===== src/rtl/sdram_arbiter.sv =====
// Round-robin arbiter that shares one SDRAM controller command port among several requesters.
// It runs one command at a time, routes read data to the port that issued the read, and latches a sticky fault flag.
module sdram_arbiter #(
    parameter int Ports       = 2,
    parameter int AddrWidth   = 23,
    parameter int DataWidth   = 16,
    parameter int BusyTimeout = 255
) (
    input  logic                       clk,
    input  logic                       rst_,
    input  logic [Ports-1:0]           req_trigger,
    output logic [Ports-1:0]           req_ready,
    input  logic [Ports*AddrWidth-1:0] req_addr,
    input  logic [Ports-1:0]           req_write,
    input  logic [Ports*DataWidth-1:0] req_writeData,
    output logic [DataWidth-1:0]       req_readData,
    output logic [Ports-1:0]           req_readDataValid,
    input  logic                       cmdReady,
    output logic                       cmdTrigger,
    output logic [AddrWidth-1:0]       cmdAddr,
    output logic                       cmdWrite,
    output logic [DataWidth-1:0]       cmdWriteData,
    input  logic [DataWidth-1:0]       cmdReadData,
    input  logic                       cmdReadDataValid,
    output logic                       err,
    output logic [1:0]                 o_dbg_state
);

    localparam int OwnerW = $clog2(Ports);
    localparam int CountW = $clog2(BusyTimeout + 1);

    localparam logic [1:0] IDLE  = 2'd0;
    localparam logic [1:0] ISSUE = 2'd1;
    localparam logic [1:0] BUSY  = 2'd2;

    localparam logic [OwnerW-1:0] LastInit = OwnerW'(Ports - 1);
    localparam logic [CountW-1:0] CountMax = CountW'(BusyTimeout);

    logic [1:0]           r_state;
    logic [OwnerW-1:0]    r_owner;
    logic [OwnerW-1:0]    r_last;
    logic [CountW-1:0]    r_busy_count;
    logic                 r_err;
    logic                 r_cmd_trigger;
    logic [AddrWidth-1:0] r_cmd_addr;
    logic                 r_cmd_write;
    logic [DataWidth-1:0] r_cmd_write_data;

    logic [OwnerW-1:0]    w_grant;
    logic [OwnerW-1:0]    w_idx;
    logic                 w_grant_vld;
    logic                 w_accept;
    logic [CountW-1:0]    w_count_next;

    // Scan from the far end back toward last+1 so the closest requester wins.
    always_comb begin
        w_grant     = '0;
        w_grant_vld = 1'b0;
        w_idx       = '0;
        for (int k = Ports; k >= 1; k--) begin
            w_idx = OwnerW'((int'(r_last) + k) % Ports);
            if (req_trigger[w_idx]) begin
                w_grant     = w_idx;
                w_grant_vld = 1'b1;
            end
        end
    end

    assign w_accept     = rst_ && (r_state == IDLE) && cmdReady && w_grant_vld;
    assign w_count_next = r_busy_count + 1'b1;

    always_comb begin
        req_ready = '0;
        if (w_accept) begin
            req_ready[w_grant] = 1'b1;
        end
    end

    always_comb begin
        req_readDataValid = '0;
        if (rst_ && cmdReadDataValid && (r_state != IDLE) && !r_cmd_write) begin
            req_readDataValid[r_owner] = 1'b1;
        end
    end

    always_ff @(posedge clk) begin
        if (!rst_) begin
            r_state          <= IDLE;
            r_owner          <= '0;
            r_last           <= LastInit;
            r_busy_count     <= '0;
            r_err            <= 1'b0;
            r_cmd_trigger    <= 1'b0;
            r_cmd_addr       <= '0;
            r_cmd_write      <= 1'b0;
            r_cmd_write_data <= '0;
        end else begin
            r_cmd_trigger <= 1'b0;
            case (r_state)
                IDLE: begin
                    if (cmdReadDataValid) begin
                        r_err <= 1'b1;
                    end
                    if (w_accept) begin
                        r_cmd_addr       <= req_addr[w_grant*AddrWidth +: AddrWidth];
                        r_cmd_write      <= req_write[w_grant];
                        r_cmd_write_data <= req_writeData[w_grant*DataWidth +: DataWidth];
                        r_owner          <= w_grant;
                        r_last           <= w_grant;
                        r_cmd_trigger    <= 1'b1;
                        r_state          <= ISSUE;
                    end
                end
                ISSUE: begin
                    r_busy_count <= '0;
                    r_state      <= BUSY;
                end
                BUSY: begin
                    r_busy_count <= w_count_next;
                    // A ready controller wins over a timeout that expires in the same cycle.
                    if (cmdReady) begin
                        r_state <= IDLE;
                    end else if (w_count_next == CountMax) begin
                        r_err   <= 1'b1;
                        r_state <= IDLE;
                    end
                end
                default: r_state <= IDLE;
            endcase
            if ((r_state != IDLE) && r_cmd_write && cmdReadDataValid) begin
                r_err <= 1'b1;
            end
        end
    end

    assign cmdTrigger   = r_cmd_trigger;
    assign cmdAddr      = r_cmd_addr;
    assign cmdWrite     = r_cmd_write;
    assign cmdWriteData = r_cmd_write_data;
    assign req_readData = cmdReadData;
    assign err          = r_err;
    assign o_dbg_state  = r_state;

endmodule


===== config.mk =====
export PLATFORM = asap7
export DESIGN_NAME = sdram_arbiter
export DESIGN_NICKNAME = d
export VERILOG_FILES = /design/src/rtl/sdram_arbiter.sv
export SDC_FILE = /design/constraint.sdc
export NUM_CORES = 1
export LEC_CHECK = 0
export ABC_AREA = 1
export BUFFER_PORTS_ARGS = -buffer_cell BUFx2_ASAP7_75t_R
export CORE_AREA = 1.2 1.2 12.1 12.3
export CORNER = BC
export CTS_CLUSTER_SIZE = 16
export DETAILED_ROUTE_END_ITERATION = 10
export DIE_AREA = 0 0 13.3 13.5
export GPL_ROUTABILITY_DRIVEN = 0
export MAX_ROUTING_LAYER = M5
export PLACE_DENSITY = 0.74
export SLEW_MARGIN = 20
export SYNTH_ARGS = -nofsm -noshare
export SYNTH_HDL_FRONTEND = slang
export SYNTH_SLANG_ARGS = --single-unit

===== constraint.sdc =====
# times in ps, capacitances in fF
create_clock -name clk -period 480 [get_ports clk]
set_input_delay 48 -clock clk [delete_from_list [all_inputs] [get_ports clk]]
set_output_delay 48 -clock clk [all_outputs]
set_load 1 [all_outputs]

## Word level (Yosys, flattened, before mapping)

Index checks and enable logic that the tools add are counted.

- Multiplexer cells: 27
- Shifts and indexed selects: 2
- Add/subtract/negate cells: 3
- Equal/unequal tests: 8
- Reduce and logical (&&, ||, !) cells: 19
- $mul: 1
- Magnitude comparators: 6

Operators by type and width:

| operator | count |
|---|---|
| 46-bit by 7-bit variable part select with 23-bit output | 1 |
| 32-bit by 6-bit variable part select with 16-bit output | 1 |
| 1-bit 2-to-1 mux | 17 |
| 8-bit case mux with 2 select lines | 1 |
| 1-bit logical AND | 10 |
| 2-bit 2-to-1 mux | 5 |
| 3-bit != test, second input constant | 3 |
| 8-bit by 1-bit adder with 8-bit output, second input constant | 1 |
| 8-bit equality test, second input constant | 1 |
| 1-bit by 2-bit < comparator with 1-bit output, second input constant | 4 |
| 1-bit by 5-bit multiplier with 6-bit output, second input constant | 1 |
| 2-bit case mux with 3 select lines | 1 |
| 2-bit AND reduction | 3 |
| 4-bit AND reduction | 1 |
| 2-bit nonzero test | 2 |
| 3-bit by 2-bit != test with 1-bit output, second input constant | 1 |
| 3-bit nonzero test | 1 |
| 1-bit adder, second input constant | 2 |
| 1-bit demux with 1-bit select | 2 |
| 2-bit by 1-bit equality test with 1-bit output, second input constant | 1 |
| 2-bit equality test, second input constant | 1 |
| 1-bit greater-or-equal comparator, second input constant | 2 |
| 2-bit logical NOT | 1 |
| 2-bit != test, second input constant | 1 |
| other kinds (2) | 2 |

- Input port bits: 102
- Word-level logic and storage cells: 75
- Bits in registers: 54

## Longest topological paths before layout

Gate-level depths: netlist of the first run.

- Depth after elaboration: 10
- Gate-level depth with buffers: 8
- Depth with buffers taken out: 8

## Worst setup path after synthesis of the first run

No wires, ideal clock.

- Path kind: in2out
- From: input port rst_
- To: output port req_ready[1]
- Setup slack: 284.6 ps
- Cell stages on the path: 6
- Buffers on the path: 3
- Arrival: 147.4 ps
- Cells stage by stage: BUFx6f -> INVx3 -> BUFx12f -> OR4x1 -> NOR2x2 -> BUFx6f

- Word-level cells in the longest chain between the ends: 4

RTL lines:

| item | RTL line | source |
|---|---|---|
| from (decl) | 10 | `input logic rst_,` |
| 1-bit logical AND (3 in a row) | 69 | `assign w_accept = rst_ && (r_state == IDLE) && cmdReady && w_grant_vld;` |
| 2-bit 2-to-1 mux | 74 | `if (w_accept) begin` |
| to (decl) | 12 | `output logic [Ports-1:0] req_ready,` |

Every way passes these cells.

## Worst setup path after layout of the first run

- From: register r_state[1], in the netlist o_dbg_state[1]
- To: output port req_ready[0]

- Word-level cells in the longest chain between the ends: 5

RTL lines:

| item | RTL line | source |
|---|---|---|
| from (decl) | 39 | `logic [1:0] r_state;` |
| from (signal assigned) | 88 | `r_state <= IDLE;` |
| from (signal assigned) | 111 | `r_state <= ISSUE;` |
| from (signal assigned) | 116 | `r_state <= BUSY;` |
| 2-bit logical NOT | 69 |  |
| 1-bit logical AND (3 in a row) | 69 |  |
| 2-bit 2-to-1 mux | 74 |  |

Every way passes these cells.

==> metrics, run 1 <==
Clk pwr share 0.314; Placed Cells 549; I/O pin total 166; Hold-fix buffers, CTS 0; Setup Viol. Count Final 0; min Tclk post-route 325.5 ps; Die Ht 13.50 um; total track usage 0.08719; Main synth FF type DFFHQNx1; WL M2 386 um; final WL 1014 um; HPWL Detailed 802.7 um; DR vias 3469; Layout area overhead 22.62%; RSZ-0062 raised after global routing no; #FFs+latches synth 54; dominant cell type by area after synthesis DFFHQNx1; Port Buffers 133; Mapped Cells 374; pre-CTS setup slack 159.2 ps; mapped cell area 43.76 um2; area of the multi-input gates 21.30 um2; die width 13.30 um; Final Max Slew Viols 0; fmax 3.072 GHz; share of the synthesized area in the top cell type 0.3599; Clock Skews 2.795 ps; Min-Delay Path Class in2reg; TritonCTS clock tree done; synth top area cells DFFHQNx1 36%, OA21x2 14%, AO21x1 7.2%; Logic pwr share 0.228; status complete, no violations; total CTS buffers 5; clock latency on the worst-skew pair 44 ps; via/cell ratio 6.228; first-pass GRT wire length 1588 um; diode count 0; fillers 612; Core ar. 117.2 um2; Yosys cell types 26; number of global-route vias before repair 3426; Remaining Overflow, GRT 0; Max FO, Critical Path 24; Syn. warnings 1; VDD IR max 2.726 mV; share of layout cells above drive strength 1 0.4591; First-pass DRT Iterations 4; final setup TNS 0 ps; min setup slack post-route 154.5 ps; cell-internal power 301.8 uW; Routed Antenna Nets 0; M3 Routed Length 445 um; Worst-path clk slew 21 ps; die area 179.6 um2; Setup CP Type reg2out; Sw Ratio 0.2528; asr flop ratio synth 0; CP cell instances AND2x4, INVx2, OR4x1, NOR2x2, BUFx2; DR iter-0 viols 74; clk sink count 54; Crit. End Element output port; DP Area 52.36 um2; Slew headroom 0.5182; Finished Layout Cells 557; crit start category register; Routed WL per cell 1.820 um; Worst Path Required 432 ps; LEAKAGE 0.03355 uW; signal arrival time at the worst endpoint 278 ps; Clock Tree Buf Depth 2; largest net degree at the start of global routing 37; Post-CTS Setup Bufs 0; # Max-Cap Violations 0; drt drc 0; Starting Density 0.3733; Switch Pwr 102.1 uW; Synth Area per Inst 0.1170 um2; Worst Tran Pin Value 154.2 ps; slowest CP cell OR4x1; post-CTS sizing 0; crit-path leading delay family simple AND/OR/NAND/NOR gates; Std-Cell Rows 40; Root Driver BUFx4; Net count, final 578; WP buf/inv 2; period utilization 0.6781; pwr dens 7529 nW/um2; CP peak stage delay 71 ps; Sequential Power Share 0.458; routed length on M4 88 um; H-tree levels 2; sequential element share of the synthesized area 0.3599; Post-Syn Nets 476; final hold violations 0; cell area after layout 53.65 um2; Reg area 15.75 um2
[state kept, by name, summed over array words and instances, names as in the netlist]
register      flops
cmdAddr          23
cmdTrigger        1
cmdWrite          1
cmdWriteData     16
err               1
o_dbg_state       2
r_busy_count      8
r_last            1
r_owner           1
[synthesized netlist by cell type (2+ instances only)]
library cell,number
NAND2x1,23
INVx2,2
AND3x1,32
OR4x1,4
INVx3,2
BUFx6f,5
AOI22x1,12
AND5x1,2
OA21x2,59
OA211x2,3
AND2x2,6
BUFx4f,2
NOR2x2,2
BUFx2,29
BUFx3,4
INVx1,63
NOR2x1,8
AOI21x1,18
AO22x1,2
DFFHQNx1,54
OAI21x1,2
AO21x1,36
[layout make-up]
cell class                      instances  share of cell area
Clock buffer                            8             0.02418
Tap cell                               80             0.04348
Multi-Input combinational cell        212              0.3970
Timing Repair Buffer                  136              0.1856
Sequential cell                        54              0.2935
Inverter                               67             0.05625
[stage by stage]
step	total power, uW	util	hold WS, ps
finish	404.0	0.4577	15.59
detailed placement	284.9	0.4466	45.90
global route	416.4	0.4577	13.23
CTS	406.8	0.4577	14.54
global placement	284.0	0.4466	45.68
floorplan	260.4	-	45.93
[power groups by stage]
stage	clock network, uW	logic (uW)	registers, uW
2_1_floorplan	0	68.7	192
3_3_place_gp	0	92.0	192
3_5_place_dp	0	92.8	192
4_1_cts	128	93.1	185
5_1_grt	134	97.1	186
6_report	127	92.1	185
[kinds of logic (layout without fill, tap and decap cells)]
family | Yosys count | count (layout) | share of synthesized area
AO/OA/AOI/OAI | 132 | 132 | 0.3169
buffers and inverters | 108 | 211 | 0.1533
AND/OR/NAND/NOR | 80 | 80 | 0.1699
flip-flops | 54 | 54 | 0.3599
[layout by cell type (no fill, tap or decap)]
master / n
NOR2x1: 8
OA21x2: 59
BUFx4f: 1
NOR2x2: 2
NOR3x1: 1
BUFx24: 1
AND2x4: 1
BUFx3: 3
AND5x1: 2
INVx3: 2
BUFx2: 133
AND3x1: 32
AO21x1: 36
INVx2: 2
OA211x2: 3
AO22x1: 2
AOI21x1: 18
OR4x1: 4
DFFHQNx1: 54
INVx1: 63
BUFx12: 1
NAND2x1: 23
AOI22x1: 12
AND2x2: 6
BUFx4: 5
OAI21x1: 2
NAND3x1: 1
[worst paths after layout]
path | start | end | slack [ps] | cells past startpoint
setup reg to reg | o_dbg_state[1] | cmdAddr[8] | 208 | 6
hold reg to reg | cmdAddr[17] | cmdAddr[17] | 46 | 3
setup / recovery | o_dbg_state[1] | req_ready[0] | 155 | 5
hold / removal | req_addr[15] | cmdAddr[15] | 16 | 3
[tightest hold or removal path: cells and delay by family]
kind	cells	cell delay, ps
AO/OA/AOI/OAI	2	13
buffers and inverters	1	11
[metal layers]
metal,track usage,vias to the layer above,part of all wire
M5,0.03336,0,0.092
M7,-,-,0
M3,0.1247,227,0.44
M6,-,0,0
M2,0.1409,1702,0.38
M1,-,1414,-
M4,0.03128,126,0.087
(Power assumes the default switching activity.)
==> inputs of run 2 (changes only) <==
==> constraint.sdc (replaced) <==
# times in ps, capacitances in fF
create_clock -name clk -period 340 [get_ports clk]
set_input_delay 34 -clock clk [delete_from_list [all_inputs] [get_ports clk]]
set_output_delay 34 -clock clk [all_outputs]
set_load 1 [all_outputs]
==> run 2 against run 1 <==
Net effect:
- first-iteration DRC count increased by 12%
- critical path depth unchanged
- sequential power increased by 41%
- total power increased by 30%
- core utilization increased by 0.25 points
- clock skew increased by 0.066 ps
- highest routed layer unchanged
- non-clock buffer count increased by 10
- via count increased by 3.0%
==> metrics, run 2 (synthesis gave the netlist of run 1 again) <==
Clock Tree Buf Depth 2; First-pass DRT Iterations 3; Slew headroom 0.6526; LEAKAGE 0.03352 uW; slowest CP cell OR4x1; total CTS buffers 5; max FFs per register 23; Crit. End Element output port; first-pass GRT wire length 1613 um; Layout area overhead 23.29%; DP Area 52.53 um2; Routed Antenna Nets 0; CP peak stage delay 65 ps; most frequent cells in the layout 141 x BUFx2, 63 x INVx1, 59 x OA21x2, 54 x DFFHQNx1, 36 x AO21x1; Die Ht 13.50 um; drt drc 0; cell-internal power 374.4 uW; VDD IR max 4.126 mV; die area 179.6 um2; commonest non-fill, non-tap cell in the layout BUFx2; Worst-path clk slew 23 ps; Sequential Power Share 0.498; final WL 1053 um; fmax 3.285 GHz; Max FO, Critical Path 19; H-tree levels 2; crit start category register; Core ar. 117.2 um2; Std-Cell Rows 40; share of layout cells above drive strength 1 0.4702; via/cell ratio 6.302; Switch Pwr 150.8 uW; Starting Density 0.3733; status complete, no violations; final hold violations 0; die width 13.30 um; fillers 604; Clk pwr share 0.248; diode count 0; Net count, final 588; Worst Path Required 306 ps; clock latency on the worst-skew pair 45 ps; RSZ-0062 raised after global routing no; total chip power 525.2 uW; M3 Routed Length 455 um; Root Driver BUFx4; Remaining Overflow, GRT 0; HPWL Detailed 817.9 um; CP cell instances AND2x4, INVx2, OR4x1, NOR2x2, BUFx2; Clock Skews 2.861 ps; routed length on M4 97 um; Setup Viol. Count Final 0; final setup TNS 0 ps; Min-Delay Path Class in2reg; clk sink count 54; # Max-Cap Violations 0; TritonCTS clock tree done; Final Max Slew Viols 0; Setup CP Type reg2out; largest net degree at the start of global routing 37; number of global-route vias before repair 3525; Post-CTS Setup Bufs 0; min Tclk post-route 304.4 ps; Worst Tran Pin Value 111.2 ps; Port Buffers 133; signal arrival time at the worst endpoint 270 ps; total track usage 0.08897; cell area after layout 53.95 um2; pwr dens 9736 nW/um2; Sw Ratio 0.2871; I/O pin total 166; DR iter-0 viols 83; Logic pwr share 0.254; WL M2 390 um; period utilization 0.8954; DR vias 3573; Routed WL per cell 1.857 um
run 2: critical path, delay by kind of cell (launching register included):
| kind | cells | cell delay [ps] |
|---|---|---|
| buffers and inverters | 2 | 31 |
| flip-flops | 1 | 53 |
| AND/OR/NAND/NOR | 3 | 135 |
run 2: per-stage QoR:
stage	hold slack [ps]	util	worst slack [ps]	cells
after floorplan	36.34	-	157.0	374
after global placement	45.60	0.4481	81.57	551
after detailed placement	45.93	0.4481	80.39	551
after CTS	0.1005	0.4583	37.14	564
after global routing	1.629	0.4602	27.34	567
final	1.939	0.4602	35.57	567
run 2: per-layer routing:
metal / share of wire / GRT usage / up-vias
M7: 0 / - / -
M4: 0.092 / 0.03106 / 125
M5: 0.10 / 0.03907 / 0
M3: 0.43 / 0.1269 / 243
M1: - / - / 1434
M6: 0 / - / 0
M2: 0.37 / 0.1405 / 1771
run 2: worst paths after layout:
check / slack, ps / end / startpoint / cells past startpoint
worst min-delay path: 2 / cmdAddr[10] / req_addr[33] / 3
worst max-delay path: 36 / req_ready[0] / o_dbg_state[1] / 5
worst min register to register: 47 / cmdAddr[17] / cmdAddr[17] / 3
worst max register to register: 88 / cmdWriteData[3] / o_dbg_state[1] / 6
run 2: power groups by stage:
stage	combinational (uW)	clock [uW]	sequential (uW)
after floorplan	97.0	0	271
after global placement	130	0	271
after detailed placement	132	0	271
after CTS	133	132	262
after global routing	140	139	262
final	133	130	261
run 2: cell type report:
class                      instances  area (um2)  area share
sequential                        54       15.75      0.2919
clock inverter                     2      0.2041    0.003784
tap                               80       2.333     0.04324
multi-input combinational        212       21.30      0.3949
timing repair buffer             146       10.72      0.1986
clock buffer                       6      0.6269     0.01162
inverter                          67       3.018     0.05595
run 2: timing repair:
item	CTS	global route
hold endpoints to repair	5	3
hold buffers	5	3
gates resized for setup	0	0
==> inputs of run 3 (changes only) <==
--- a/config.mk
+++ b/config.mk
@@ -14,7 +14,7 @@
 export DIE_AREA = 0 0 13.3 13.5
 export GPL_ROUTABILITY_DRIVEN = 0
 export MAX_ROUTING_LAYER = M5
-export PLACE_DENSITY = 0.74
+export PLACE_DENSITY = 0.64
 export SLEW_MARGIN = 20
 export SYNTH_ARGS = -nofsm -noshare
 export SYNTH_HDL_FRONTEND = slang
==> run 3 against run 2 <==
Net effect:
- hold slack worse by 0.70 ps
- global-route usage fell by 0.097 points
- largest power group unchanged
- worst setup slack better by 15 ps
- largest cell class unchanged
- highest routed layer unchanged
- cell count is 1.8% lower
- flip-flop and latch count unchanged
- design area fell by 1.6%
==> metrics, run 3 (synthesis gave the netlist of run 1 again) <==
total chip power 506.5 uW; Post-CTS Setup Bufs 0; Starting Density 0.3733; Die Ht 13.50 um; final setup TNS 0 ps; number of global-route vias before repair 3496; CP peak stage delay 55 ps; HPWL Detailed 823.9 um; fillers 640; First-pass DRT Iterations 3; I/O pin total 166; Remaining Overflow, GRT 0; pwr dens 9539 nW/um2; drt drc 0; cell area after layout 53.10 um2; min Tclk post-route 289.5 ps; Hold-fix buffers, CTS 0; Worst Tran Pin Value 92.31 ps; clock latency on the worst-skew pair 44 ps; crit start category register; slowest CP cell OR4x1; first-pass GRT wire length 1601 um; Clock Skews 3.337 ps; Root Driver BUFx4; via/cell ratio 6.226; Slew headroom 0.7115; total track usage 0.08800; Switch Pwr 138.5 uW; Final Max Slew Viols 0; Sequential Power Share 0.516; Net count, final 579; Crit. End Element output port; DR iter-0 viols 64; post-CTS sizing 0; Finished Layout Cells 557; crit-path leading delay family simple AND/OR/NAND/NOR gates; CP cell instances AND2x4, INVx2, OR4x1, NOR2x2, BUFx2; Std-Cell Rows 40; Logic pwr share 0.258; TritonCTS clock tree done; Worst-path clk slew 22 ps; max FFs per register 23; period utilization 0.8516; most frequent cells in the layout 135 x BUFx2, 63 x INVx1, 59 x OA21x2, 54 x DFFHQNx1, 36 x AO21x1; Placed Cells 550; cell-internal power 368.0 uW; Clk pwr share 0.226; RSZ-0062 raised after global routing no; Clock Tree Buf Depth 2; DP Area 52.44 um2; Max FO, Critical Path 15; Worst Path Required 306 ps; die width 13.30 um; Routed Antenna Nets 0; signal arrival time at the worst endpoint 256 ps; status complete, no violations; WP buf/inv 2; final hold violations 0; final WL 1025 um; fmax 3.454 GHz; total CTS buffers 5; Final Core Density 0.4530; share of layout cells above drive strength 1 0.4591; commonest non-fill, non-tap cell in the layout BUFx2; DR vias 3468; Routed WL per cell 1.840 um; Core ar. 117.2 um2; largest net degree at the start of global routing 37; Setup CP Type reg2out; Setup Viol. Count Final 0; Port Buffers 133; Sw Ratio 0.2734; LEAKAGE 0.03294 uW; VDD IR max 2.437 mV; Layout area overhead 21.36%; Min-Delay Path Class in2reg; clk sink count 54; H-tree levels 2; die area 179.6 um2; diode count 0; # Max-Cap Violations 0
==> run 3: cell type report <==
cell class	instances	area (um2)	area share
Timing Repair Buffer	137	10.05	0.1892
Tap cell	80	2.333	0.04393
Multi-Input combinational cell	212	21.30	0.4012
Sequential cell	54	15.75	0.2965
Inverter	67	3.018	0.05684
Clock buffer	7	0.6561	0.01236
==> run 3: worst register-to-register path: cells and delay by family (launching register included) <==
kind	cells	stage delay (ps)
AND/OR/NAND/NOR	2	77
AO/OA/AOI/OAI	2	46
buffers and inverters	2	56
flip-flops	1	53
==> run 3: power by group through the flow <==
| stage | Clock [uW] | Combinational [uW] | Sequential, uW |
|---|---|---|---|
| after floorplan | 0 | 97.0 | 271 |
| after global placement | 0 | 131 | 271 |
| after detailed placement | 0 | 132 | 271 |
| after CTS | 117 | 132 | 262 |
| after global routing | 123 | 138 | 262 |
| final | 115 | 130 | 261 |
==> run 3: worst paths after layout <==
kind,from,end,slack (ps),depth (start not counted)
worst min register to register,cmdAddr[20],cmdAddr[20],46,3
worst min-delay path,req_addr[19],cmdAddr[19],1,3
worst max register to register,o_dbg_state[1],cmdWriteData[3],102,6
worst max-delay path,o_dbg_state[1],req_ready[0],50,5
==> run 3: metal layers <==
layer	part of all wire	up-vias	wire length (um)	track usage
M6	0	0	0	-
M2	0.38	1722	387	0.1414
M3	0.43	211	442	0.1225
M4	0.093	120	95	0.03237
M5	0.097	0	99	0.03815
M7	0	-	0	-
M1	-	1415	-	-
==> run 3: per-stage QoR <==
stage	worst slack (ps)	hold WS, ps
floorplan	157.0	36.34
global placement	76.42	45.34
detailed placement	75.77	45.92
CTS	51.15	0.9132
global route	42.78	0.7559
finish	50.45	1.237
